`src/rtl/riscv_pkg.sv`:
```
// Shared types and constants for the RISC-V instruction-fetch slice.
package riscv_pkg;

  localparam int XLEN = 32;
  localparam int PC_W = 32;
  localparam logic [XLEN-1:0] RISCV_NOP = 32'h0000_0013;

  typedef struct packed {
    logic [PC_W-1:0] pc;
    logic [XLEN-1:0] instr;
  } fetch_entry_t;

  typedef enum logic {
    RUN   = 1'b0,
    FAULT = 1'b1
  } fetch_state_e;

  // Fetch addresses are word addresses; the low two bits are forced to zero.
  function automatic logic [PC_W-1:0] word_align(input logic [PC_W-1:0] addr);
    return {addr[PC_W-1:2], 2'b00};
  endfunction

endpackage

```
`src/rtl/riscv_fetch_fifo.sv`:
```
// Prefetch FIFO of {pc, instr} entries with a zero-latency head and a
// single-cycle flush that wins over push and pop.
module riscv_fetch_fifo
  import riscv_pkg::*;
#(
  parameter int DEPTH = 4,
  localparam int CNT_W = $clog2(DEPTH + 1)
) (
  input  logic             clk,
  input  logic             rst,
  input  logic             push,
  input  fetch_entry_t     wdata,
  input  logic             pop,
  input  logic             flush,
  output logic [CNT_W-1:0] count,
  output logic             empty,
  output logic             full,
  output fetch_entry_t     head
);

  localparam int PTR_W = $clog2(DEPTH);

  fetch_entry_t     mem [DEPTH];
  logic [PTR_W-1:0] rd_ptr;
  logic [PTR_W-1:0] wr_ptr;
  logic             do_push;
  logic             do_pop;

  assign empty = (count == '0);
  assign full  = (count == CNT_W'(DEPTH));
  assign head  = mem[rd_ptr];

  // A push into a full FIFO is only taken when the head leaves in the same cycle.
  assign do_pop  = pop && !empty && !flush;
  assign do_push = push && !flush && (!full || do_pop);

  always_ff @(posedge clk or posedge rst) begin
    if (rst) begin
      rd_ptr <= '0;
      wr_ptr <= '0;
      count  <= '0;
    end else if (flush) begin
      rd_ptr <= '0;
      wr_ptr <= '0;
      count  <= '0;
    end else begin
      if (do_push) wr_ptr <= wr_ptr + PTR_W'(1);
      if (do_pop)  rd_ptr <= rd_ptr + PTR_W'(1);
      if (do_push && !do_pop)      count <= count + CNT_W'(1);
      else if (!do_push && do_pop) count <= count - CNT_W'(1);
    end
  end

  always_ff @(posedge clk) begin
    if (do_push) mem[wr_ptr] <= wdata;
  end

endmodule

```
`src/rtl/riscv_fetch_unit.sv`:
```
// Instruction-fetch stage: owns the fetch PC, issues word requests, buffers
// responses in a prefetch FIFO and hands {instr, pc} pairs to decode.
module riscv_fetch_unit
  import riscv_pkg::*;
#(
  parameter int              XLEN       = 32,
  parameter int              PC_W       = 32,
  parameter logic [PC_W-1:0] RESET_PC   = 32'h0000_0000,
  parameter int              FIFO_DEPTH = 4
) (
  input  logic            clk,
  input  logic            rst,
  output logic            imem_req_valid,
  input  logic            imem_req_ready,
  output logic [PC_W-1:0] imem_req_addr,
  input  logic            imem_rsp_valid,
  input  logic [XLEN-1:0] imem_rsp_data,
  input  logic            redirect_valid,
  input  logic [PC_W-1:0] redirect_pc,
  output logic            dec_valid,
  input  logic            dec_ready,
  output logic [XLEN-1:0] dec_instr,
  output logic [PC_W-1:0] dec_pc,
  output logic            fetch_fault
);

  localparam int CNT_W = $clog2(FIFO_DEPTH + 1);

  fetch_state_e     state;
  logic [PC_W-1:0]  fetch_pc;
  logic [PC_W-1:0]  resp_pc;
  logic [CNT_W-1:0] outstanding;
  logic [CNT_W-1:0] outstanding_next;
  logic [CNT_W-1:0] drop;
  logic [CNT_W-1:0] fifo_count;
  logic [CNT_W:0]   in_use;
  logic             fifo_empty;
  logic             unused_fifo_full;
  fetch_entry_t     fifo_head;
  fetch_entry_t     push_entry;
  logic             accept;
  logic             keep;
  logic             pop;
  logic             misaligned;

  // Requests in flight plus buffered entries never exceed the FIFO depth,
  // so every response that comes back is guaranteed a slot.
  assign in_use         = {1'b0, outstanding} + {1'b0, fifo_count};
  assign imem_req_valid = !rst && (state == RUN) && !redirect_valid &&
                          (in_use < (CNT_W + 1)'(FIFO_DEPTH));
  assign imem_req_addr  = fetch_pc;
  assign accept         = imem_req_valid && imem_req_ready;

  assign keep       = imem_rsp_valid && !redirect_valid && (drop == '0);
  assign push_entry = '{pc: resp_pc, instr: imem_rsp_data};
  assign misaligned = (redirect_pc[1:0] != 2'b00);

  assign dec_valid = !fifo_empty && !redirect_valid;
  assign pop       = dec_valid && dec_ready;
  assign dec_instr = fifo_empty ? RISCV_NOP : fifo_head.instr;
  assign dec_pc    = fifo_empty ? '0 : fifo_head.pc;

  always_comb begin
    outstanding_next = outstanding;
    if (accept && !imem_rsp_valid)      outstanding_next = outstanding + CNT_W'(1);
    else if (!accept && imem_rsp_valid) outstanding_next = outstanding - CNT_W'(1);
  end

  riscv_fetch_fifo #(
    .DEPTH (FIFO_DEPTH)
  ) u_fifo (
    .clk   (clk),
    .rst   (rst),
    .push  (keep),
    .wdata (push_entry),
    .pop   (pop),
    .flush (redirect_valid),
    .count (fifo_count),
    .empty (fifo_empty),
    .full  (unused_fifo_full),
    .head  (fifo_head)
  );

  // On a redirect every request still in flight becomes wrong-path and is dropped.
  always_ff @(posedge clk or posedge rst) begin
    if (rst) begin
      fetch_pc    <= RESET_PC;
      resp_pc     <= RESET_PC;
      outstanding <= '0;
      drop        <= '0;
    end else begin
      outstanding <= outstanding_next;
      if (redirect_valid) begin
        fetch_pc <= word_align(redirect_pc);
        resp_pc  <= word_align(redirect_pc);
        drop     <= outstanding_next;
      end else begin
        if (accept) fetch_pc <= fetch_pc + PC_W'(4);
        if (keep)   resp_pc  <= resp_pc + PC_W'(4);
        if (imem_rsp_valid && (drop != '0)) drop <= drop - CNT_W'(1);
      end
    end
  end

  always_ff @(posedge clk or posedge rst) begin
    if (rst) begin
      state       <= RUN;
      fetch_fault <= 1'b0;
    end else begin
      case (state)
        RUN: begin
          if (redirect_valid && misaligned) begin
            state       <= FAULT;
            fetch_fault <= 1'b1;
          end
        end
        FAULT: begin
          if (redirect_valid && !misaligned) begin
            state       <= RUN;
            fetch_fault <= 1'b0;
          end
        end
        default: begin
          state       <= RUN;
          fetch_fault <= 1'b0;
        end
      endcase
    end
  end

endmodule
```
`config.mk`:
```
export PLATFORM = asap7
export DESIGN_NAME = riscv_fetch_unit
export DESIGN_NICKNAME = d
export VERILOG_FILES = /design/src/rtl/riscv_pkg.sv /design/src/rtl/riscv_fetch_fifo.sv /design/src/rtl/riscv_fetch_unit.sv
export SDC_FILE = /design/constraint.sdc
export NUM_CORES = 1
export LEC_CHECK = 0
export ABC_AREA = 1
export BUFFER_PORTS_ARGS = -buffer_cell BUFx4_ASAP7_75t_R
export CAP_MARGIN = 20
export CORE_MARGIN = 0.5
export CORE_UTILIZATION = 50
export CORNER = WC
export DETAILED_ROUTE_END_ITERATION = 6
export HOLD_SLACK_MARGIN = 3.0
export PLACE_DENSITY_LB_ADDON = 0.05
export SYNTH_ARGS = -nofsm -noshare
export SYNTH_HDL_FRONTEND = slang
export SYNTH_HIERARCHICAL = 1
export SYNTH_MINIMUM_KEEP_SIZE = 0
export SYNTH_SLANG_ARGS = --single-unit
```
`constraint.sdc`:
```
# times in ps, capacitances in fF
create_clock -name clk -period 610 [get_ports clk]
set_input_delay 61 -clock clk [delete_from_list [all_inputs] [get_ports clk]]
set_output_delay 61 -clock clk [all_outputs]
set_load 10 [all_outputs]
```
Word level (Yosys, flattened, before mapping)
Memories as Yosys holds them, arrays and structs flattened.
Index checks and enable logic that the tools add are counted.
{"block": "totals", "reg_bits": 79, "mem_bits_rw": 256, "inputBits": 70, "output_inout_bits": 99, "n_memories": 1}
{"memory": "u_fifo.mem", "depth": 4, "width": 64, "rd": 1, "rd_clocked_by_memory_dff": 0, "write_ports": 1, "line_no": "riscv_fetch_fifo.sv:23", "text": "fetch_entry_t mem [DEPTH];"}
{"block": "classes", "n_addsub": 10, "magnitude_cmp": 1, "eq_ne": 3, "n_mux": 25, "n_bitwise": 1, "reduce_logical": 40}
{"operator": "two-way mux 32 bit", "n": 6}
{"operator": "adder 32 x 3 -> 32 bit, second input constant", "n": 2}
{"operator": "two-way mux 3 bit", "n": 7}
{"operator": "logical AND 1 bit", "n": 19}
{"operator": "nonzero test 2 bit", "n": 6}
{"operator": "logical NOT 1 bit", "n": 9}
{"operator": "subtractor 3 x 1 -> 3 bit, second input constant", "n": 3}
{"operator": "two-way mux 2 bit", "n": 4}
{"operator": "adder 3 x 1 -> 3 bit, second input constant", "n": 2}
{"operator": "logical NOT 3 bit", "n": 2}
{"operator": "two-way mux 1 bit", "n": 6}
{"operator": "nonzero test 3 bit", "n": 2}
{"operator": "adder 2 x 1 -> 2 bit, second input constant", "n": 2}
{"operator": "adder 3 x 3 -> 4 bit", "n": 1}
{"operator": "< comparator 4 x 3 -> 1 bit, second input constant", "n": 1}
{"operator": "!= test 2 x 1 -> 1 bit, second input constant", "n": 2}
{"operator": "case mux 1 bit (2 select lines)", "n": 2}
{"operator": "equality test 3 bit, second input constant", "n": 1}
{"operator": "AND reduction 2 bit", "n": 1}
{"operator": "logical OR 1 bit", "n": 1}
{"operator": "inverter 1 bit", "n": 1}

Longest topological paths before layout
Gate-level depths: netlist (run 1).
{"block": "depth", "depth_word": 13, "ltp_mapped": 12}

Cells and area by module
The synthesis (run 1) kept the hierarchy.
{"mod": "riscv_fetch_fifo", "n_inst": 1, "cells_per_inst": 1242, "area_each_um2": 167.670, "seq_area_each_um2": 77.303}
{"mod": "riscv_fetch_unit", "n_inst": 1, "cells_per_inst": 676, "area_each_um2": 83.164, "seq_area_each_um2": 25.777}

Least setup slack after synthesis (run 1)
No wires, ideal clock.
{"block": "synth_timing", "path_kind": "register to register", "from": "reg u_fifo.count[2]", "to": "mem u_fifo/mem[1][54] in the netlist's numbering", "setup_time_ps": 28.4, "arrival_time_ps": 601.8, "t_required_ps": 581.6, "setup_slack_ps": -20.3, "path_stages_with_launch": 11, "path_buffers": 2, "cell_sequence": "DFFASRHQNx1 INVx1 NOR2x1 NOR2x1 AND2x2 INVx1 AOI21x1 AND3x4 BUFx6f BUFx3 AO21x2"}
{"block": "synth_between", "elab_chain_cells": 10, "word_cells_on_any_way": 12, "cone_classes": "eq/ne (1); mux (2); reduce/logical (9)"}
{"element": "start, declared", "line_no": "riscv_fetch_fifo.sv:15", "text": "output logic [CNT_W-1:0] count,"}
{"element": "start signal, assigned", "line_no": "riscv_fetch_fifo.sv:49", "text": "if (do_push && !do_pop) count <= count + CNT_W'(1);"}
{"element": "start signal, assigned", "line_no": "riscv_fetch_fifo.sv:50", "text": "else if (!do_push && do_pop) count <= count - CNT_W'(1);"}
{"element": "logical NOT 3 bit", "line_no": "riscv_fetch_fifo.sv:29", "text": "assign empty = (count == '0);"}
{"element": "named net fifo_empty", "line_no": "riscv_fetch_unit.sv:37", "text": "logic fifo_empty;"}
{"element": "logical NOT 1 bit", "line_no": "riscv_fetch_unit.sv:58", "text": "assign dec_valid = !fifo_empty && !redirect_valid;"}
{"element": "logical AND 1 bit", "line_no": "riscv_fetch_unit.sv:58"}
{"element": "named net dec_valid", "line_no": "riscv_fetch_unit.sv:20", "text": "output logic dec_valid,"}
{"element": "logical AND 1 bit", "line_no": "riscv_fetch_unit.sv:59", "text": "assign pop = dec_valid && dec_ready;"}
{"element": "named net pop", "line_no": "riscv_fetch_unit.sv:43", "text": "logic pop;"}
{"element": "logical AND 1 bit (2 in series)", "line_no": "riscv_fetch_fifo.sv:34", "text": "assign do_pop = pop && !empty && !flush;"}
{"element": "logical OR 1 bit", "line_no": "riscv_fetch_fifo.sv:35", "text": "assign do_push = push && !flush && (!full || do_pop);"}
{"element": "logical AND 1 bit", "line_no": "riscv_fetch_fifo.sv:35"}
{"element": "two-way mux 1 bit", "line_no": "riscv_fetch_fifo.sv:55", "text": "if (do_push) mem[wr_ptr] <= wdata;"}
{"element": "two-way mux 1 bit (not written as such)", "line_no": "riscv_fetch_fifo.sv:55"}
{"element": "end, declared", "line_no": "riscv_fetch_fifo.sv:23"}
The timed path passes the listed nets, and every way through them passes these cells.

==> impl_metrics.toml, run 1 <==
[yosys]
yosys_warnings = 33
synth_top_area_cell = "DFFHQNx1"
synth_top_area_share_pct = 29.76
seq_area_frac_synth_pct = 41.10
avgSynthCellArea_um2 = 0.1308
synthesis.area_um2 = 250.8
ys_types = 43
netlist_top_cells_area = "DFFHQNx1 (30%), AO21x1 (19%), DFFASRHQNx1 (11%)"
synthCells = 1918
ys_ff_latch = 331

[clock_network]
root_buffer = "BUFx8"
h-tree-depth = 1
insertion_delay_ps = 130
cts_buffer_depth = 3
tritoncts = "built"
numCtsBuffers = 20
clock_sinks = 331
cts.clk_slew.worst_paths_ps = 23

[final_layout]
fin_nets = 2280
design_area_um2 = 282.6
nFillCells = 2675
area_growth_pct = 12.67
drive_gt1_share_pct = 25.82
n_antenna_cell = 0

[pwr]
leakagePower_uw = 3.333
peakVddDrop_v = 0.005955
pwr_density_cell_nw_per_um2 = 7939
total_power_uw = 2244

[setup_path]
path_delay_family = "buffers and inverters"
worstPathRequired_ps = 549
crit_path_top_delay_cell = "DFFASRHQNx1"
startpoint_type = "register"
worst-path-buf-inv = 3
crit_top_cell = "AO21x1"
crit_chain = "BUFx6f -> BUFx16f -> AO21x1 -> AO21x1 -> NAND2x1 -> AND2x2 -> BUFx4"
crit_path_end_kind = "output port"
cp_max_fo = 105
cp.arrival_ps = 538
crit_path_max_incr_delay_ps = 93
worstSetupPathType = "register to output port"

[grt]
grt_usage_pct = 11.26
grt_start_max_net_pins = 106
grt_first_pass_wirelength_um = 8172
grt_overflow = 0
grt_pass1_vias = 15890

[place]
dp_hpwl_um = 3618
place.gp.congestion = 0.5581
post-place-ws_ps = 36.30
io_buffer_count = 166
placed_cell_area_um2 = 266.3

[route]
via_count = 17030
routedWlPerCell_um = 2.204
drtIter0Drc = 324
wl_m4_um = 332
drtPass1Iterations = 4
m2Wirelength_um = 2197
wl_um = 5261
wl_m3_um = 2632
drc = 0
viasPerCell = 7.135
final_antenna_net_count = 0

[floorplanning]
start_util_pct = 50.68
rows = 82
die_x_um = 23.40
fp.coreArea_um2 = 495.0
fp.dieH_um = 23.40
dieArea_um2 = 547.4
ios = 169

[timing]
grt_setup_unrepaired = "yes"
hold-worst-slack_ps = 7.790
setup_viol = 0
hold_viol = 0
worst_slack_ps = 11.07
drv_slew = 0
relSlewSlack_pct = 39.64
finalCritPeriodShare_pct = 98.18
fin_crit_ps = 598.9
fin_skew_ps = 12.02
tightest_slew_ps = 193.1
fmax_mhz = 1670

[job]
maxCapViolCount = 0

[run_status]
run_status = "completed"

[min_path]
hp-class = "input port to register"
[power by group]
part,internal (uW),switching (uW)
combinational,476,651
sequential,637,72.9
clock,221,182
[layout make-up]
type	instances	area [um2]	area share, %
multi-input cells	1354	127.2	44.99
inverters	106	5.395	1.909
clock buffers	29	8.004	2.832
clock inverters	6	0.5540	0.1960
repair inverters	2	0.1166	0.04127
tie cells	85	3.718	1.316
flip-flops and latches	331	103.1	36.47
well taps	164	4.782	1.692
repair buffers	310	29.82	10.55
[state kept, by name, summed over array words and instances (netlist names)]
name / cells
imem_req_addr: 30
drop: 3
resp_pc: 30
state: 1
u_fifo/count: 3
u_fifo/mem: 256
outstanding: 3
fetch_fault: 1
u_fifo/rd_ptr: 2
u_fifo/wr_ptr: 2
[cells in the final DEF, fill, tap and decap left out, types with 6 or more instances in the layout]
cell type / synthesis / final
AND2x2: 105 / 102
AND3x1: 22 / 22
AND4x1: 6 / 6
AO21x1: 548 / 548
AO21x2: 13 / 13
AO221x1: 14 / 14
AOI21x1: 21 / 21
BUFx16f: 0 / 19
BUFx2: 57 / 108
BUFx3: 29 / 8
BUFx4: 0 / 166
BUFx5: 0 / 7
BUFx6f: 9 / 20
DFFASRHQNx1: 75 / 75
DFFHQNx1: 256 / 256
INVx1: 79 / 74
INVx2: 20 / 24
INVx3: 5 / 8
NAND2x1: 144 / 144
NAND3x1: 14 / 14
NOR2x1: 319 / 318
OA21x2: 26 / 26
OAI21x1: 44 / 44
OR3x1: 8 / 8
OR4x1: 14 / 14
TIEHIx1: 2 / 75
TIELOx1: 1 / 10
XOR2x2: 27 / 27
[worst paths after layout]
| check | start | end | slack, ps | depth (start not counted) |
|---|---|---|---|---|
| worst max-delay path | u_fifo/rd_ptr[0] | dec_instr[31] | 11 | 7 |
| max in group asynchronous | rst | resp_pc[15] | 421 | 4 |
| worst min register to register | fetch_fault | fetch_fault | 102 | 2 |
| worst min-delay path | redirect_valid | u_fifo/wr_ptr[0] | 8 | 3 |
| worst max register to register | drop[0] | u_fifo/mem[3][44] | 24 | 9 |
| min in group asynchronous | rst | drop[2] | 18 | 3 |
[stage by stage]
step / util, % / instances / TNS [ps]
after CTS: 56.59 / 2360 / -120.1
after floorplan: - / 2000 / 0
final: 57.10 / 2387 / 0
after global routing: 57.10 / 2387 / -183.3
after detailed placement: 53.81 / 2257 / 0
after global placement: 53.81 / 2257 / 0
[cell families after synthesis]
logic type / share of synthesized area [%]
AO/OA/AOI/OAI: 24.85
XOR/XNOR: 1.726
buffers and inverters: 8.254
flip-flops: 41.10
other: 0.05231
AND/OR/NAND/NOR: 24.02
[Yosys cell counts]
cell and n:
BUFx3 29, NAND2x1 144, BUFx4f 1, INVx8 1
OR3x2 1, AO221x1 14, DFFHQNx1 256, TIEHIx1 2
AOI21x1 21, NOR2x2 4, OR5x1 1, OA21x2 26
AOI22x1 1, AO22x1 1, INVx3 5, XOR2x2 27
NOR2x1 319, OR4x1 14, INVx2 20, BUFx6f 9
OR2x2 4, BUFx2 57, NAND3x2 1, DFFASRHQNx1 75
AO21x1 548, OAI22x1 2, AND2x2 105, AND3x4 4
NOR3x1 1, INVx5 1, NAND2x2 5, INVx1 79
TIELOx1 1, AO21x2 13, NOR3x2 1, NAND3x1 14
AND3x1 22, AND3x2 2, BUFx12f 28, OAI21x1 44
OR3x1 8, AO31x2 1, AND4x1 6
[worst reg2reg max path, delay by kind of cell, from the launching register on]
family	cells	stage delay [ps]
compound gates	2	109
buf+inv	1	76
flops	1	103
simple gates	6	285
[routing by layer]
layer,GRT usage [%],share of wire [%],up-vias
M4,1.985,6.3,115
M1,-,-,6830
M7,0,0,-
M2,27.04,42,9362
M5,1.731,1.9,0
M3,23.86,50,724
M6,0,0,0
[repair_timing]
item | 4_1_cts | 5_1_grt
pin swaps | 0 | 0
cloned | 1 | 2
gates resized for setup | 9 | 16
hold buffers | 63 | 23
endpoints found under the hold margin | 201 | 53
endpoints found under the setup margin | 61 | 64
setup buffers | 4 | 2
No activity file was read; power rests on OpenSTA's default activity.
==> run 2: changes to the inputs <==
--- a/config.mk
+++ b/config.mk
@@ -5,7 +5,6 @@
 export SDC_FILE = /design/constraint.sdc
 export NUM_CORES = 1
 export LEC_CHECK = 0
-export ABC_AREA = 1
 export BUFFER_PORTS_ARGS = -buffer_cell BUFx4_ASAP7_75t_R
 export CAP_MARGIN = 20
 export CORE_MARGIN = 0.5
@@ -14,6 +13,7 @@
 export DETAILED_ROUTE_END_ITERATION = 6
 export HOLD_SLACK_MARGIN = 3.0
 export PLACE_DENSITY_LB_ADDON = 0.05
+export REMOVE_ABC_BUFFERS = 1
 export SYNTH_ARGS = -nofsm -noshare
 export SYNTH_HDL_FRONTEND = slang
 export SYNTH_HIERARCHICAL = 1
==> run 2 against run 1 <==
Against the previous run:
- maximum frequency fell by 0.95%
- global-route usage increased by 0.58 points
- setup slack lost 5.8 ps
- register-to-register slack improved by 23 ps
- critical path depth stayed put
- area after synthesis increased by 0.28%
- clock power fell by 2%
- die area up 0.27%
- wire length grew 6.9%
- combinational power is 75% lower
- sequential share of layout area grew 0.11 points
- critical path type unchanged
==> impl_metrics.toml, run 2 <==
[timing]
fin_crit_ps = 604.7
drv_slew = 0
finalCritPeriodShare_pct = 99.13
tightest_slew_ps = 210.3
fin_skew_ps = 12.84
relSlewSlack_pct = 34.27
worst_slack_ps = 5.305
hold_viol = 0
setup_viol = 0
fmax_mhz = 1654
grt_setup_unrepaired = "yes"
tns_ps = 0

[grt]
grt_start_max_net_pins = 65
grt_usage_pct = 11.85
grt_first_pass_wirelength_um = 8560
grt_overflow = 0
grt_pass1_vias = 16740

[final_layout]
area_growth_pct = 12.03
largest_reg_flops = 256
drive_gt1_share_pct = 32.45
seq_area_um2 = 103.1
regMostFlops = "u_fifo/mem"
nFillCells = 2761
fin_nets = 2386
n_antenna_cell = 0
final_common_cell = "INVx1"
multi_input_area_um2 = 116.7
final_cell_mix = "INVx1 (339), AO21x1 (269), DFFHQNx1 (256)"

[yosys]
synthesis.area_um2 = 251.5
yosys_warnings = 33
synthCells = 2064
avgSynthCellArea_um2 = 0.1219

[setup_path]
crit_path_max_incr_delay_ps = 99
startpoint_type = "register"
crit_chain = "BUFx6f -> BUFx6f -> NAND2x1 -> OA211x2 -> AO21x1 -> AND2x2 -> BUFx4"
worstSetupPathType = "register to output port"
crit_path_end_kind = "output port"
cp_max_fo = 24
cp.arrival_ps = 544
worst-path-buf-inv = 3
crit_top_cell = "BUFx6f"
worstPathRequired_ps = 549
crit_start = "u_fifo/rd_ptr[0]"
r2r_start = "drop[0]"
path_delay_family = "buffers and inverters"
crit_path_top_delay_cell = "DFFASRHQNx1"

[floorplanning]
fp.coreArea_um2 = 495.0
dieArea_um2 = 548.9
rows = 82
ios = 169
die_x_um = 23.43
start_util_pct = 50.82
fp.dieH_um = 23.43

[clock_network]
clock_sinks = 331
cts.clk_slew.worst_paths_ps = 23
cts_buffer_depth = 3
root_buffer = "BUFx8"
numCtsBuffers = 20
insertion_delay_ps = 129
tritoncts = "built"
h-tree-depth = 1

[route]
drc = 0
final_antenna_net_count = 0
via_count = 18350
viasPerCell = 7.356
drtPass1Iterations = 4
wl_um = 5626
drtIter0Drc = 394
routedWlPerCell_um = 2.256

[place]
post-place-ws_ps = 51.47
place.gp.congestion = 0.5461
dp_hpwl_um = 3515
io_buffer_count = 166

[job]
maxCapViolCount = 0

[min_path]
hp-class = "input port to register"
min_from = "redirect_pc[31]"

[pwr]
pwr_density_cell_nw_per_um2 = 4616
peakVddDrop_v = 0.002269
leakagePower_uw = 3.928

[run_status]
run_status = "completed"
==> run 2: final cells by class <==
cell class	instances	area share, %
sequential	331	36.58
clock buffer	32	2.840
tap	164	1.697
clock inverter	4	0.1863
multi-input combinational	1225	41.42
inverter	346	5.469
timing repair buffer	307	10.49
tie	85	1.319
==> run 2: worst min-delay path, stage by stage <==
cell and delay [ps]:
BUFx2 23, BUFx4 38, AO221x1 42
==> run 2: power breakdown <==
group | switching, uW | total, uW | leakage, uW | internal (uW)
Sequential | 32.3 | 626 | 0.839 | 593
Clock | 179 | 394 | 0.174 | 215
Combinational | 131 | 281 | 2.91 | 147
==> run 2: through the flow <==
stage                     instances  util (%)  hold slack, ps  instance area, um2  power (uW)
final                          2494     56.93           11.59               281.8        1301
after global routing           2494     56.93           4.165               281.8        1338
after CTS                      2483     56.65           3.716               280.4        1305
after detailed placement       2375     53.75           96.23               266.0       914.7
after global placement         2375     53.75           96.16               266.0       912.1
after floorplan                1987         -           49.94               238.8       863.9
==> run 2: worst paths after layout <==
check	end	slack, ps	cells after the start
max	dec_pc[24]	5	7
min	imem_req_addr[31]	12	3
max reg2reg	u_fifo/mem[3][6]	47	7
min reg2reg	u_fifo/mem[0][9]	97	2
max in group asynchronous	imem_req_addr[11]	430	4
min in group asynchronous	outstanding[2]	16	3
==> run 2: routing by layer <==
metal / vias to the layer above / part of all wire (%) / wire length, um / global-route usage (%)
M7: - / 0 / 0 / 0
M6: 0 / 0 / 0 / 0
M5: 0 / 1.8 / 104 / 1.636
M4: 116 / 7.4 / 419 / 2.076
M3: 959 / 50 / 2800 / 24.89
M2: 10070 / 41 / 2301 / 28.86
M1: 7199 / - / - / -
==> run 2: repair_timing <==
action,CTS,global route
setup buffers,0,5
gates resized for setup,22,21
setup endpoints to repair,64,57
hold endpoints to repair,201,3
hold buffers,72,3
gates cloned,0,3
pin swaps,0,5
==> run 3: changes to the inputs <==
--- a/config.mk
+++ b/config.mk
@@ -5,6 +5,7 @@
 export SDC_FILE = /design/constraint.sdc
 export NUM_CORES = 1
 export LEC_CHECK = 0
+export ABC_AREA = 1
 export BUFFER_PORTS_ARGS = -buffer_cell BUFx4_ASAP7_75t_R
 export CAP_MARGIN = 20
 export CORE_MARGIN = 0.5
==> run 3 against run 2 <==
Against the previous run:
- sequential power increased by 14%
- global-route usage decreased by 0.59 points
- flip-flop and latch count unchanged
- largest power group is now combinational logic
- sequential share of layout area about the same
- wire length decreased by 6.7%
- critical path depth increased by 1
- critical path type unchanged
- clock power increased by 3%
==> impl_metrics.toml, run 3 (synthesized netlist as in run 1, its figures left out) <==
[route]
drc = 0
routedWlPerCell_um = 2.214
drtIter0Drc = 367
drtPass1Iterations = 4
viasPerCell = 7.171
wl_um = 5250
via_count = 17000
final_antenna_net_count = 0

[min_path]
hp-class = "input port to register"
min_to = "imem_req_addr[28]"
hold_depth = 4
min_from = "redirect_pc[28]"

[grt]
grt_start_max_net_pins = 67
grt_overflow = 0
grt_first_pass_wirelength_um = 8135
grt_usage_pct = 11.26
grt_pass1_vias = 15520

[timing]
relSlewSlack_pct = 21.29
setup_viol = 0
fmax_mhz = 1685
tns_ps = 0
fin_crit_ps = 593.4
finalCritPeriodShare_pct = 97.28
drv_slew = 0
fin_skew_ps = 14.44
hold-worst-slack_ps = 6.889
hold_viol = 0
tightest_slew_ps = 251.9

[setup_path]
path_delay_family = "buffers and inverters"
r2r_start = "drop[0]"
reg2reg_depth = 9
startpoint_type = "register"
crit_path_max_incr_delay_ps = 88
crit_top_cell = "AO21x1"
crit_path_end_kind = "output port"
cp_max_fo = 42
cp.arrival_ps = 532
rrSetupSlack_ps = 48
crit_path_top_delay_cell = "DFFASRHQNx1"
worst-path-buf-inv = 4
r2r_end = "u_fifo/mem[3][30]"
worstPathRequired_ps = 549
crit_chain = "BUFx3 -> BUFx10 -> BUFx12f -> AO21x1 -> AO21x1 -> NAND2x1 -> AND2x2 -> BUFx4"
worstSetupPathType = "register to output port"

[floorplanning]
fp.coreArea_um2 = 495.0
ios = 169
fp.dieH_um = 23.40
rows = 82
dieArea_um2 = 547.4
start_util_pct = 50.68
die_x_um = 23.40

[clock_network]
clock_sinks = 331
h-tree-depth = 1
root_buffer = "BUFx8"
tritoncts = "built"
cts.clk_slew.worst_paths_ps = 25
insertion_delay_ps = 129
numCtsBuffers = 20
cts_buffer_depth = 3

[pwr]
pwr_density_cell_nw_per_um2 = 7988
p_int_uw = 1341
leakagePower_uw = 3.330
total_power_uw = 2252
pwr-share-seq_pct = 31.6
combPwrFrac_pct = 50.5
p_sw_uw = 908.0
netSwitchingFraction_pct = 40.31
p_clk_share_pct = 17.9
peakVddDrop_v = 0.005378

[final_layout]
drive_gt1_share_pct = 25.24
regMostFlops = "u_fifo/mem"
final_cell_mix = "AO21x1 (548), NOR2x1 (318), DFFHQNx1 (256)"
final_common_cell = "AO21x1"
fin_nets = 2263
largest_reg_flops = 256
area_growth_pct = 12.41
seq_area_um2 = 103.1
multi_input_area_um2 = 127.0
nFillCells = 2663
n_antenna_cell = 0
post-route-util_pct = 56.97

[job]
maxCapViolCount = 0

[place]
place.gp.congestion = 0.5331
io_buffer_count = 166
dp_hpwl_um = 3542

[run_status]
run_status = "completed"
-- run 3: layer usage --
| layer | part of all wire (%) | wire length, um | global-route usage (%) | vias to the layer above |
|---|---|---|---|---|
| M1 | - | - | - | 6798 |
| M3 | 48 | 2511 | 22.56 | 759 |
| M4 | 6.3 | 330 | 1.746 | 105 |
| M2 | 44 | 2325 | 29.11 | 9341 |
| M5 | 1.5 | 81 | 1.490 | 0 |
| M6 | 0 | 0 | 0 | 0 |
| M7 | 0 | 0 | 0 | - |
-- run 3: worst max path at each step --
stage	startpoint	endpoint	slack, ps	cells past startpoint
finish	u_fifo/rd_ptr[0]	dec_instr[6]	17	8
global route	u_fifo/rd_ptr[0]	dec_instr[6]	-4	8
CTS	u_fifo/rd_ptr[0]	dec_instr[10]	2	8
detailed placement	drop[0]	u_fifo/mem[0][61]	59	9
global placement	imem_rsp_valid	u_fifo/mem[0][59]	66	10
floorplan	u_fifo/rd_ptr[0]	dec_pc[31]	-917	5
-- run 3: power by group through the flow --
stage / Clock, uW / Combinational (uW) / Sequential (uW)
detailed placement: 0 / 1110 / 727
global route: 423 / 1180 / 717
CTS: 408 / 1130 / 712
global placement: 0 / 1110 / 727
finish: 404 / 1140 / 711
floorplan: 0 / 870 / 730
-- run 3: layout make-up --
type | instances | area share, %
clock inverter | 5 | 0.1396
clock buffer | 31 | 2.922
timing repair inverter | 2 | 0.04137
tie | 85 | 1.319
multi-input combinational | 1354 | 45.03
tap | 164 | 1.696
sequential | 331 | 36.56
timing repair buffer | 293 | 10.37
inverter | 106 | 1.918
-- run 3: timing repair --
action / 4_1_cts / 5_1_grt
cloned: 2 / 2
setup endpoints to repair: 61 / 62
gates resized for setup: 9 / 32
setup buffers: 6 / 4
hold endpoints to repair: 150 / 30
hold buffers: 58 / 12
-- run 3: metrics by stage --
step           std cells  cell area [um2]  worst slack (ps)
2_1_floorplan       1876            239.0            -916.6
3_3_place_gp        2252            266.1             66.21
3_5_place_dp        2252            266.1             58.69
4_1_cts             2354            279.8             2.020
5_1_grt             2371            282.0            -4.177
6_report            2371            282.0             16.62
-- run 3: worst reg2reg max path: stages (launching register included) --
cell and delay [ps]:
DFFASRHQNx1 104, NAND2x1 29, OR3x2 79, NOR2x2 24, NAND2x1 25, AOI21x1 53
AND3x4 92, BUFx6f 76, NOR2x1 30, AO21x1 36
